`src/rtl/serial_loader.sv`:
```
// Serial-to-parallel front end: start bit, WIDTH data bits (LSB first), optional parity bit.
// Define SERIAL_LOADER_PARITY_EN to add the even-parity check state and the error strobe.
module serial_loader #(
  parameter int WIDTH = 4
) (
  input  logic             clk,
  input  logic             reset,
  input  logic             clk_enable,
  input  logic             serial_valid,
  input  logic             serial_bit,
  output logic             serial_ready,
  output logic             write,
  output logic [WIDTH-1:0] data,
  output logic             busy,
  output logic             error
);

  localparam int CW = $clog2(WIDTH + 1);

  typedef enum logic [1:0] {
    IDLE  = 2'd0,
    SHIFT = 2'd1,
    DONE  = 2'd2
`ifdef SERIAL_LOADER_PARITY_EN
    , PARITY = 2'd3
`endif
  } state_t;

  state_t           state, state_next;
  logic [CW-1:0]    count, count_next;
  logic [WIDTH-1:0] shreg, shreg_next;
  logic             accept, last_bit, load;
`ifdef SERIAL_LOADER_PARITY_EN
  logic             par_err, err_q;
`endif

  // Ready depends on state only; DONE is the single cycle that refuses bits.
  assign serial_ready = (state != DONE);
  assign accept       = clk_enable && serial_valid && serial_ready;
  assign last_bit     = (count == CW'(WIDTH - 1));
  assign busy         = (state != IDLE);
  assign write        = (state == DONE);
  assign load         = (state_next == DONE) && (state != DONE);

  always_comb begin
    state_next = state;
    count_next = count;
    shreg_next = shreg;
`ifdef SERIAL_LOADER_PARITY_EN
    par_err    = 1'b0;
`endif
    case (state)
      IDLE: begin
        if (accept && !serial_bit) begin
          state_next = SHIFT;
          count_next = '0;
        end
      end
      SHIFT: begin
        if (accept) begin
          for (int i = 0; i < WIDTH; i++)
            if (count == CW'(i)) shreg_next[i] = serial_bit;
          count_next = count + CW'(1);
          if (last_bit)
`ifdef SERIAL_LOADER_PARITY_EN
            state_next = PARITY;
`else
            state_next = DONE;
`endif
        end
      end
`ifdef SERIAL_LOADER_PARITY_EN
      PARITY: begin
        if (accept) begin
          if (serial_bit == ^shreg) begin
            state_next = DONE;
          end else begin
            state_next = IDLE;
            par_err    = 1'b1;
          end
        end
      end
`endif
      DONE: begin
        if (clk_enable) state_next = IDLE;
      end
      default: state_next = IDLE;
    endcase
  end

  always_ff @(posedge clk) begin
    if (!reset) begin
      state <= IDLE;
      count <= '0;
      shreg <= '0;
      data  <= '0;
`ifdef SERIAL_LOADER_PARITY_EN
      err_q <= 1'b0;
`endif
    end else if (clk_enable) begin
      state <= state_next;
      count <= count_next;
      shreg <= shreg_next;
      // shreg_next already holds the final data bit on the entering edge
      if (load) data <= shreg_next;
`ifdef SERIAL_LOADER_PARITY_EN
      err_q <= par_err;
`endif
    end
  end

`ifdef SERIAL_LOADER_PARITY_EN
  assign error = err_q;
`else
  assign error = 1'b0;
`endif

endmodule

```
`config.mk`:
```
export PLATFORM = asap7
export DESIGN_NAME = serial_loader
export DESIGN_NICKNAME = d
export VERILOG_FILES = /design/src/rtl/serial_loader.sv
export SDC_FILE = /design/constraint.sdc
export NUM_CORES = 1
export LEC_CHECK = 0
export BUFFER_PORTS_ARGS = -buffer_cell BUFx2_ASAP7_75t_R
export CORE_MARGIN = 0.75
export CORE_UTILIZATION = 50
export CORNER = BC
export CTS_CLUSTER_DIAMETER = 25
export CTS_CLUSTER_SIZE = 10
export DETAILED_ROUTE_END_ITERATION = 10
export PLACE_DENSITY = 0.74
export SLEW_MARGIN = 0
export SYNTH_ARGS = -nofsm -noshare
export SYNTH_HDL_FRONTEND = slang
export SYNTH_SLANG_ARGS = --single-unit
```
`constraint.sdc`:
```
# times in ps, capacitances in fF
create_clock -name clk -period 475 [get_ports clk]
set_clock_uncertainty 20 [all_clocks]
set_input_delay 95 -clock clk [delete_from_list [all_inputs] [get_ports clk]]
set_output_delay 95 -clock clk [all_outputs]
set_load 0.5 [all_outputs]
```
# [After elaboration in Yosys (flattened, before gate mapping)]
# Cells that the tools add are included.
[word_totals] ff_bits=13 word_cells=39 output_inout_bits=8
[classes] n_eq_ne=9 reduce_logical=11 add_sub_neg=1 mux=14
[op_table] op="2-bit two-way mux" n=4
[op_table] op="4-bit two-way mux" n=2
[op_table] op="3-bit by 2-bit equality test with 1-bit output, second input constant" n=2
[op_table] op="3-bit two-way mux" n=2
[op_table] op="2-bit != test, second input constant" n=3
[op_table] op="2-bit case mux with 3 select lines" n=1
[op_table] op="3-bit case mux with 2 select lines" n=1
[op_table] op="2-bit equality test, second input constant" n=2
[op_table] op="1-bit logical AND" n=4
[op_table] op="1-bit two-way mux" n=4
[op_table] op="4-bit AND reduction" n=1
[op_table] op="2-bit nonzero test" n=2
[op_table] op="3-bit by 1-bit adder with 3-bit output, second input constant" n=1
[op_table] op="3-bit by 1-bit equality test with 1-bit output, second input constant" n=1
[op_table] op="3-bit zero test" n=1
[op_table] op="2-bit by 1-bit equality test with 1-bit output, second input constant" n=1
[op_table] op="2-bit zero test" n=1
[op_table] op="2-bit AND reduction" n=1
[op_table] op="1-bit zero test" n=1

# [Depth between registers and ports, before layout]
# Gate-level depths: netlist of run 1.
[depth] depth_word=8 depth_mapped=6 mapped_depth_nobuf=4

# [Least setup slack after synthesis of run 1]
# No wires, ideal clock.
[synth_path] path_type="in2reg" from="input port serial_valid" to="register data[2]" t_required_ps=439.8 stages=5 arrival_ps=180.3 path_buffers=1 setup_ps=15.2 setup_slack_ps=259.5 cell_sequence="NAND3x1 -> OR5x1 -> BUFx6f -> NAND2x1 -> OA211x2"
[synth_via] elab_chain_len=8
[synth_lines] item="start, declared" line_no="9" text="input logic serial_valid,"
[synth_lines] item="1-bit logical AND * (2 in a row)" line_no="39" text="assign accept = clk_enable && serial_valid && serial_ready;"
[synth_lines] item="1-bit logical AND" line_no="54" text="if (accept && !serial_bit) begin"
[synth_lines] item="2-bit two-way mux" line_no="54"
[synth_lines] item="2-bit case mux with 3 select lines" line_no="52" text="case (state)"
[synth_lines] item="2-bit equality test" line_no="43" text="assign load = (state_next == DONE) && (state != DONE);"
[synth_lines] item="1-bit logical AND" line_no="43"
[synth_lines] item="2-bit AND reduction (no source line)"
[synth_lines] item="end signal, assigned" line_no="105" text="if (load) data <= shreg_next;"
[synth_lines] item="end, declared" line_no="13" text="output logic [WIDTH-1:0] data,"
# Mark *: on every way between the ends. The rest lies on a longest branch, timed or not.
# A chain may end at the register's enable or synchronous reset.

# [Worst setup path after layout of run 1]
[layout_path] from="register state[1]" to="output port serial_ready"
[layout_via] elab_chain_len=1
[layout_lines] item="start, declared" line_no="29" text="state_t state, state_next;"
[layout_lines] item="start signal, assigned" line_no="101" text="state <= state_next;"
[layout_lines] item="2-bit != test" line_no="38" text="assign serial_ready = (state != DONE);"
[layout_lines] item="end, declared" line_no="11" text="output logic serial_ready,"
# No other way between the ends.

==> results.toml, run 1 <==
[clocking]
holdBufCountCts = 0
cts_setup_buffers = 0
cts.sinks = 12
h-tree-depth = 1
cts_tree = "built"
clockBufferDepth = 2
ctsResizeCount = 0
path_clk_slew_ps = 17
root_buffer = "BUFx2"
numCtsBuffers = 3
clock_latency_ps = 30

[global_routing]
grt_pass1_wl_um = 261
gr-total-overflow = 0
grt_max_degree = 13
grt_use_total = 0.0616
grt_pass1_vias = 597

[logic_synthesis]
synth_comb_area_leader = "simple AND/OR/NAND/NOR gates"
yosys.area_share.xor_xnor = 0
ys_seq_area_frac = 0.373
ys_types = 22
syn_area_um2 = 9.38
synth-async-reset-ratio = 0
synth-simple-area-share = 0.303
synth_top_area_frac = 0.373
synth_seq_cells = 12
synth.avg_cell_area_um2 = 0.123
synth_top_area_cell = "DFFHQNx1"
syn_nets = 81
synth_adder_area_share = 0
synth_area_leaders = "DFFHQNx1 (37%), OA211x2 (7.5%), OA21x2 (6.5%)"
yosys_warnings = 1
synth-compound-area-share = 0.196
syn_inst = 76
ys.flop_type = "DFFHQNx1"

[critical_path]
start_kind = "flop"
r2r.worst_path.cells = 4
path_class = "reg2out"
reg2reg_slack_ps = 285
endpoint = "serial_ready"
r2r-start = "state[1]$_SDFFE_PN0P_"
r2r-end = "data[1]$_SDFFE_PN0P_"
crit_start = "state[1]$_SDFFE_PN0P_"
cp.arrival_ps = 143
critPathMaxFanout = 10
worst_setup_path_end_kind = "primary output"
required_ps = 360

[layout]
mostFrequentLayoutCells = "BUFx2 (14), DFFHQNx1 (12), INVx1 (11)"
fin_cells = 116
fill_cells = 97
final_area_um2 = 10.8
drive_above_1_share = 0.430
syn_to_final_growth_pct = 15.2
layout_commonest_cell = "BUFx2"
num_antenna_cells = 0
seq_area_um2 = 3.50
nets = 92
multiInputGateArea_um2 = 4.68

[sta]
finalCritPeriodShare = 0.544
slew_viol_final = 0
tns_ps = 0
rsz0062_at_grt = "false"
max_freq_ghz = 3.87
max_slew.worst_pin.slew_ps = 67.9
relSlewSlack = 0.788
hold_violations = 0
timing.final.crit_period_ps = 258
setup_viol = 0
fin_worst_hold_slack_ps = 28.3

[pwr]
combPwrFrac = 0.079
swShare = 0.239
power_density_mw_per_mm2 = 6620
p_total_uw = 71.5
p_seq_frac = 0.543
p_int_uw = 54.4
leakagePower_uw = 0.00678
clkPwrFrac = 0.378
irDropWorstVdd_v = 0.00168
p_sw_uw = 17.1

[placed_design]
gp_congestion = 0.490
hpwl_um = 111
dpl_cell_area_um2 = 10.5
placed_cells_incl_taps = 112
io_buffers = 11

[detailed_routing]
routed_wl_um = 151
wl_m4_um = 11
wl_m2_um = 68
num_vias = 651
drtIter0Drc = 2
ant_nets = 0
routed_via_density = 5.61
drc_errors = 0
wl_m3_um = 62
wl_per_cell_um = 1.30
drt_first_pass_iters = 2

[floorplanning]
die_area_um2 = 34.0
num_io_pins = 13
initial_core_util = 0.536
die_w_um = 5.83
die_y_um = 5.83
core-area_um2 = 17.5
row_count = 15

[min_path]
hold_path_class = "reg2reg"

[job]
max_cap_viol_count = 0

[outcome]
status = "finished, final reports clean"
==> state kept, by name (all words and copies together), names as in the netlist <==
name   flops
shreg      3
data       4
count      3
state      2
==> power groups by stage <==
stage / sequential (uW) / clock [uW] / combinational (uW)
after floorplan: 40.2 / 0 / 4.06
after global placement: 40.3 / 0 / 5.55
after detailed placement: 40.3 / 0 / 5.60
after CTS: 38.9 / 27.2 / 5.62
after global routing: 38.8 / 28.7 / 5.95
final: 38.9 / 27.0 / 5.64
==> worst max-delay path, cell delays in order (launching register included) <==
cell and delay (ps):
DFFHQNx1 63, INVx4 13, AND2x2 17, INVx1 5, BUFx2 12
==> through the flow <==
step | worst slack, ps | util
2_1_floorplan | 260 | -
3_3_place_gp | 235 | 0.598
3_5_place_dp | 234 | 0.598
4_1_cts | 217 | 0.618
5_1_grt | 209 | 0.618
6_report | 217 | 0.618
==> synthesized netlist by cell type (2+ instances only) <==
cell type	instances
BUFx6f	3
NOR2x1	4
AND3x1	2
INVx1	11
OA21x2	6
AND5x1	2
NAND2x1	6
AND4x2	2
OA211x2	6
AND4x1	2
AO21x1	2
DFFHQNx1	12
AND2x2	6
AOI21x1	3
BUFx2	2
==> layout make-up <==
class	count	area share
Multi-Input combinational cell	46	0.433
Sequential cell	12	0.324
Tap cell	30	0.0810
Timing Repair Buffer	11	0.0742
Inverter	12	0.0526
Clock buffer	4	0.0310
Tie cell	1	0.00405
==> worst min-delay path by stage <==
stage | from | end | slack (ps) | depth (start not counted)
after floorplan | shreg[2]$_SDFFE_PN0P_ | shreg[2]$_SDFFE_PN0P_ | 26 | 2
after global placement | shreg[2]$_SDFFE_PN0P_ | shreg[2]$_SDFFE_PN0P_ | 28 | 2
after detailed placement | shreg[2]$_SDFFE_PN0P_ | shreg[2]$_SDFFE_PN0P_ | 28 | 2
after CTS | shreg[2]$_SDFFE_PN0P_ | shreg[2]$_SDFFE_PN0P_ | 28 | 2
after global routing | shreg[2]$_SDFFE_PN0P_ | shreg[2]$_SDFFE_PN0P_ | 31 | 2
final | shreg[2]$_SDFFE_PN0P_ | shreg[2]$_SDFFE_PN0P_ | 28 | 2
==> logic make-up after synthesis <==
kind of cell,after synthesis
other,1
buffers and inverters,17
and+or+nand+nor,29
AOI/OAI and AO/OA,17
DFF,12
==> routing by layer <==
layer | vias up | track usage | share of wire
M6 | 0 | 0 | 0
M2 | 331 | 0.148 | 0.45
M4 | 13 | 0.0252 | 0.073
M7 | - | 0 | 0
M1 | 275 | - | -
M3 | 32 | 0.0932 | 0.41
M5 | 0 | 0.0407 | 0.053
(Power assumes the default switching activity.)
==> run 2, diff against run 1 <==
ABC_AREA = 1   (was default)
PLACE_DENSITY = 0.72   (was 0.74)
clock period = 250 ps   (was 475 ps; I/O delays follow)
==> run 2 against run 1 <==
Register-to-register slack lost 230 ps. Die area rose by 25%. Combinational power grew to 3.0 times the previous value. Clock-buffer cell count stayed put. Critical endpoint is now write.
==> results.toml, run 2 <==
[detailed_routing]
drt_first_pass_iters = 3
wl_m4_um = 16
routed_via_density = 5.42
num_vias = 792
ant_nets = 0
drtIter0Drc = 11
routed_wl_um = 181
wl_m3_um = 85
wl_per_cell_um = 1.24
wl_m2_um = 76
drc_errors = 0

[logic_synthesis]
yosys_warnings = 1
synth_seq_cells = 12
syn_area_um2 = 12.5
synth_top_area_frac = 0.279
ys_seq_area_frac = 0.279
ys.flop_type = "DFFHQNx1"
synth-async-reset-ratio = 0
synth_top_area_cell = "DFFHQNx1"
ys_types = 21
synth_common_cells = "AOI21x1 (12), DFFHQNx1 (12), INVx1 (12)"
synth_area_leaders = "DFFHQNx1 (28%), AOI21x1 (11%), NAND3x1 (9.0%)"
synth.avg_cell_area_um2 = 0.125
syn_nets = 105
syn_inst = 100

[pwr]
leakagePower_uw = 0.00846
combPwrFrac = 0.119
p_int_uw = 103
irDropWorstVdd_v = 0.00471
p_seq_frac = 0.520
p_total_uw = 143
swShare = 0.277
p_sw_uw = 39.5
clkPwrFrac = 0.361
power_density_mw_per_mm2 = 10100

[clocking]
clockBufferDepth = 2
path_clk_slew_ps = 18
numCtsBuffers = 3
cts.sinks = 12
h-tree-depth = 1
ctsResizeCount = 0
clock_latency_ps = 30
root_buffer = "BUFx2"
cts_tree = "built"
holdBufCountCts = 0
cts_setup_buffers = 0

[placed_design]
placed_cells_incl_taps = 142
io_buffers = 11
hpwl_um = 151
pre_cts_slack_ps = 54.6
gp_congestion = 0.474

[critical_path]
required_ps = 180
cp.arrival_ps = 149
critPathBufInv = 2
cp_slowest_stage_delay_ps = 72
start_kind = "flop"
cp_top_family = "flip-flops"
slowest_stage = "DFFHQNx1"
worst_setup_path_end_kind = "primary output"
path_cells = "NAND2x2 -> INVx1 -> BUFx2"
critPathMaxFanout = 7
path_class = "reg2out"

[layout]
fin_cells = 146
post-route-util = 0.586
num_antenna_cells = 0
multiInputGateArea_um2 = 7.33
largest_reg_flops = 4
fill_cells = 130
syn_to_final_growth_pct = 12.8
reg.largest.list = "data: 4 flops, count: 3 flops, shreg: 3 flops"
seq_area_um2 = 3.50
drive_above_1_share = 0.309
layout_commonest_cell = "BUFx2"
mostFrequentLayoutCells = "BUFx2 (14), INVx1 (12), AOI21x1 (12), DFFHQNx1 (12)"
regMostFlops = "data"
nets = 116

[global_routing]
grt_max_degree = 8
grt_pass1_wl_um = 327
grt_pass1_vias = 778
gr-total-overflow = 0
grt_use_total = 0.0620

[sta]
max_slew.worst_pin.slew_ps = 86.5
timing.final.crit_period_ps = 219
rsz0062_at_grt = "false"
slew_viol_final = 0
setup_viol = 0
finalCritPeriodShare = 0.875
setup_ws_ps = 31.3
hold_violations = 0
tns_ps = 0
relSlewSlack = 0.730
max_freq_ghz = 4.57

[floorplanning]
die_w_um = 6.51
core-area_um2 = 24.1
initial_core_util = 0.519
row_count = 18
die_area_um2 = 42.3
die_y_um = 6.51
num_io_pins = 13

[job]
max_cap_viol_count = 0

[outcome]
status = "finished, final reports clean"

[min_path]
hold_path_class = "in2reg"
run 2: changes by cell type in the layout (fill, tap and decap cells not counted), sizes merged, moves of 2 or more:
| cell | previous run | this run |
|---|---|---|
| AOI21 | 3 | 12 |
| OAI21 | 0 | 9 |
| NOR2 | 4 | 12 |
| INV | 12 | 19 |
| NAND2 | 6 | 13 |
| AND2 | 6 | 0 |
| NAND3 | 1 | 7 |
| OA211 | 6 | 0 |
| AND4 | 4 | 0 |
| OA21 | 6 | 2 |
| AND5 | 2 | 0 |
| AO21 | 2 | 4 |
| OR3 | 2 | 0 |
run 2: logic make-up after synthesis:
| family | share of synthesized area |
|---|---|
| flip-flops | 0.279 |
| AO/OA/AOI/OAI | 0.240 |
| buffers and inverters | 0.133 |
| other | 0.00349 |
| AND/OR/NAND/NOR | 0.345 |
run 2: through the flow:
stage | cell area, um^2 | hold WS, ps
after floorplan | 12.5 | 24.2
after global placement | 13.8 | 26.4
after detailed placement | 13.8 | 26.0
after CTS | 14.1 | 16.7
after global routing | 14.1 | 18.3
final | 14.1 | 17.6
run 2: final cells by class:
type | count | area share
Clock buffer | 4 | 0.0237
Tap cell | 36 | 0.0742
Multi-Input combinational cell | 63 | 0.519
Inverter | 19 | 0.0763
Timing Repair Buffer | 11 | 0.0567
Tie cell | 1 | 0.00309
Sequential cell | 12 | 0.247
run 2: metal layers:
metal,part of all wire,global-route usage
M7,0,0
M3,0.47,0.115
M6,0,0
M4,0.088,0.0262
M5,0.017,0.0199
M2,0.42,0.143
run 2: worst paths after layout:
| check | startpoint | endpoint | slack [ps] | depth (start not counted) |
|---|---|---|---|---|
| setup / recovery | state[0]$_SDFFE_PN0P_ | write | 31 | 3 |
| hold / removal | reset | data[2]$_SDFFE_PN0P_ | 18 | 3 |
| setup reg to reg | state[0]$_SDFFE_PN0P_ | data[1]$_SDFFE_PN0P_ | 56 | 6 |
| hold reg to reg | data[3]$_SDFFE_PN0P_ | data[3]$_SDFFE_PN0P_ | 26 | 2 |
run 2: worst register-to-register path, stage delays in order (launching register included):
cell and delay (ps):
DFFHQNx1 74, INVx8 14, NAND2x2 17, NOR3x2 29, INVx3 13, AOI21x1 11, NOR2x2 8
run 2: power by group through the flow:
stage | Clock [uW] | Combinational, uW | Sequential [uW]
floorplan | 0 | 15.4 | 75.6
global route | 54.6 | 17.8 | 74.1
detailed placement | 0 | 17.0 | 76.8
finish | 51.5 | 17.0 | 74.1
CTS | 52.3 | 17.1 | 74.1
global placement | 0 | 17.1 | 76.8
==> run 3, diff against run 2 <==
CELL_PAD_IN_SITES_DETAIL_PLACEMENT = 0   (was default)
CELL_PAD_IN_SITES_GLOBAL_PLACEMENT = 1   (was default)
CORE_UTILIZATION = 44   (was 50)
CTS_BUF_LIST = BUFx8_ASAP7_75t_R BUFx16f_ASAP7_75t_R   (was default)
PLACE_DENSITY = default   (was 0.72)
PLACE_DENSITY_LB_ADDON = 0.1   (was default)
==> run 3 against run 2 <==
Setup slack improved by 0.21 ps. Routed wire length increased by 2.2%. Combinational power barely moved. Cell count is 1.4% higher. Largest cell class unchanged. Die area increased by 10%. Sequential share of layout area fell by 0.72 points. Clock power increased by 96%. Clock-buffer cell count stayed put. Global-route usage decreased by 0.45 points. Worst hold slack got worse by 1.1 ps.
==> results.toml, run 3 (synthesis results as in run 2) <==
[outcome]
status = "finished, final reports clean"

[clocking]
h-tree-depth = 1
root_buffer = "BUFx8"
ctsResizeCount = 0
path_clk_slew_ps = 9
clockBufferDepth = 2
numCtsBuffers = 3
clock_latency_ps = 33
cts_setup_buffers = 0
cts_tree = "built"
holdBufCountCts = 0
cts.sinks = 12

[floorplanning]
core-area_um2 = 27.1
initial_core_util = 0.462
die_w_um = 6.84
num_io_pins = 13
die_y_um = 6.84
die_area_um2 = 46.8
row_count = 19

[layout]
fill_cells = 155
drive_above_1_share = 0.309
regMostFlops = "data"
reg.largest.list = "data: 4 flops, count: 3 flops, shreg: 3 flops"
syn_to_final_growth_pct = 16.2
mostFrequentLayoutCells = "INVx1 (12), AOI21x1 (12), DFFHQNx1 (12), BUFx2 (11)"
multiInputGateArea_um2 = 7.33
seq_area_um2 = 3.50
num_antenna_cells = 0
largest_reg_flops = 4
nets = 116

[min_path]
hold_path_class = "in2reg"
hp-start = "reset"
min_path_cells = 3

[sta]
timing.final.crit_period_ps = 219
max_slew.worst_pin.slew_ps = 86.2
relSlewSlack = 0.731
setup_viol = 0
finalCritPeriodShare = 0.874
slew_viol_final = 0
tns_ps = 0
rsz0062_at_grt = "false"
hold_violations = 0
max_freq_ghz = 4.58
setup_ws_ps = 31.5

[critical_path]
r2r.worst_path.cells = 6
start_kind = "flop"
cp.arrival_ps = 149
critPathBufInv = 2
worst_setup_path_end_kind = "primary output"
cp.depth = 3
slowest_stage = "DFFHQNx1"
critPathMaxFanout = 7
crit_start = "state[0]$_SDFFE_PN0P_"
r2r-start = "state[0]$_SDFFE_PN0P_"
path_cells = "NAND2x2 -> INVx1 -> BUFx2"
cp_slowest_stage_delay_ps = 70
path_class = "reg2out"
cp_top_family = "flip-flops"
required_ps = 180

[job]
max_cap_viol_count = 0

[global_routing]
grt_max_degree = 8
gr-total-overflow = 0
grt_pass1_wl_um = 315
grt_use_total = 0.0575
grt_pass1_vias = 765

[detailed_routing]
wl_m2_um = 76
wl_per_cell_um = 1.25
wl_m4_um = 13
drc_errors = 0
wl_m3_um = 90
ant_nets = 0
num_vias = 790
drtIter0Drc = 7
routed_via_density = 5.34
drt_first_pass_iters = 2
routed_wl_um = 185

[placed_design]
hpwl_um = 151
io_buffers = 11
pre_cts_slack_ps = 55.2
gp_congestion = 0.464

[pwr]
irDropWorstVdd_v = 0.00506
power_density_mw_per_mm2 = 13200
leakagePower_uw = 0.00885
run 3: through the flow:
step	cell area (um^2)	util	std cells	total power (uW)	hold slack, ps
after floorplan	12.5	-	100	91.0	24.2
after global placement	13.9	0.511	144	94.0	25.8
after detailed placement	13.9	0.511	144	93.9	26.2
after CTS	14.6	0.537	148	193	16.9
after global routing	14.6	0.537	148	197	17.8
final	14.6	0.537	148	192	16.4
run 3: worst register-to-register path, stage by stage (launching register included):
cell and delay, ps:
DFFHQNx1 73, INVx8 13, NAND2x2 17, NOR3x2 29, INVx3 13, AOI21x1 11
NOR2x2 8
run 3: area by class of cell:
cell class                 count  share of cell area
tap                           38              0.0761
tie                            1             0.00300
multi-input combinational     63               0.504
timing repair buffer          11              0.0551
sequential                    12               0.240
inverter                      19              0.0741
clock buffer                   4              0.0480
run 3: routing by layer:
metal,global-route usage,share of wire
M2,0.121,0.41
M3,0.114,0.49
M4,0.0163,0.070
M5,0.0298,0.027
M6,0,0
M7,0,0
run 3: worst paths after layout:
check / slack, ps / endpoint
min: 16 / data[2]$_SDFFE_PN0P_
max reg2reg: 58 / data[1]$_SDFFE_PN0P_
min reg2reg: 26 / data[2]$_SDFFE_PN0P_
max: 31 / write
run 3: report_power, final:
| group | internal, uW | switching (uW) | total (uW) |
|---|---|---|---|
| logic | 4.65 | 12.4 | 17.0 |
| clock network | 72.0 | 28.5 | 101 |
| registers | 73.5 | 1.40 | 74.9 |
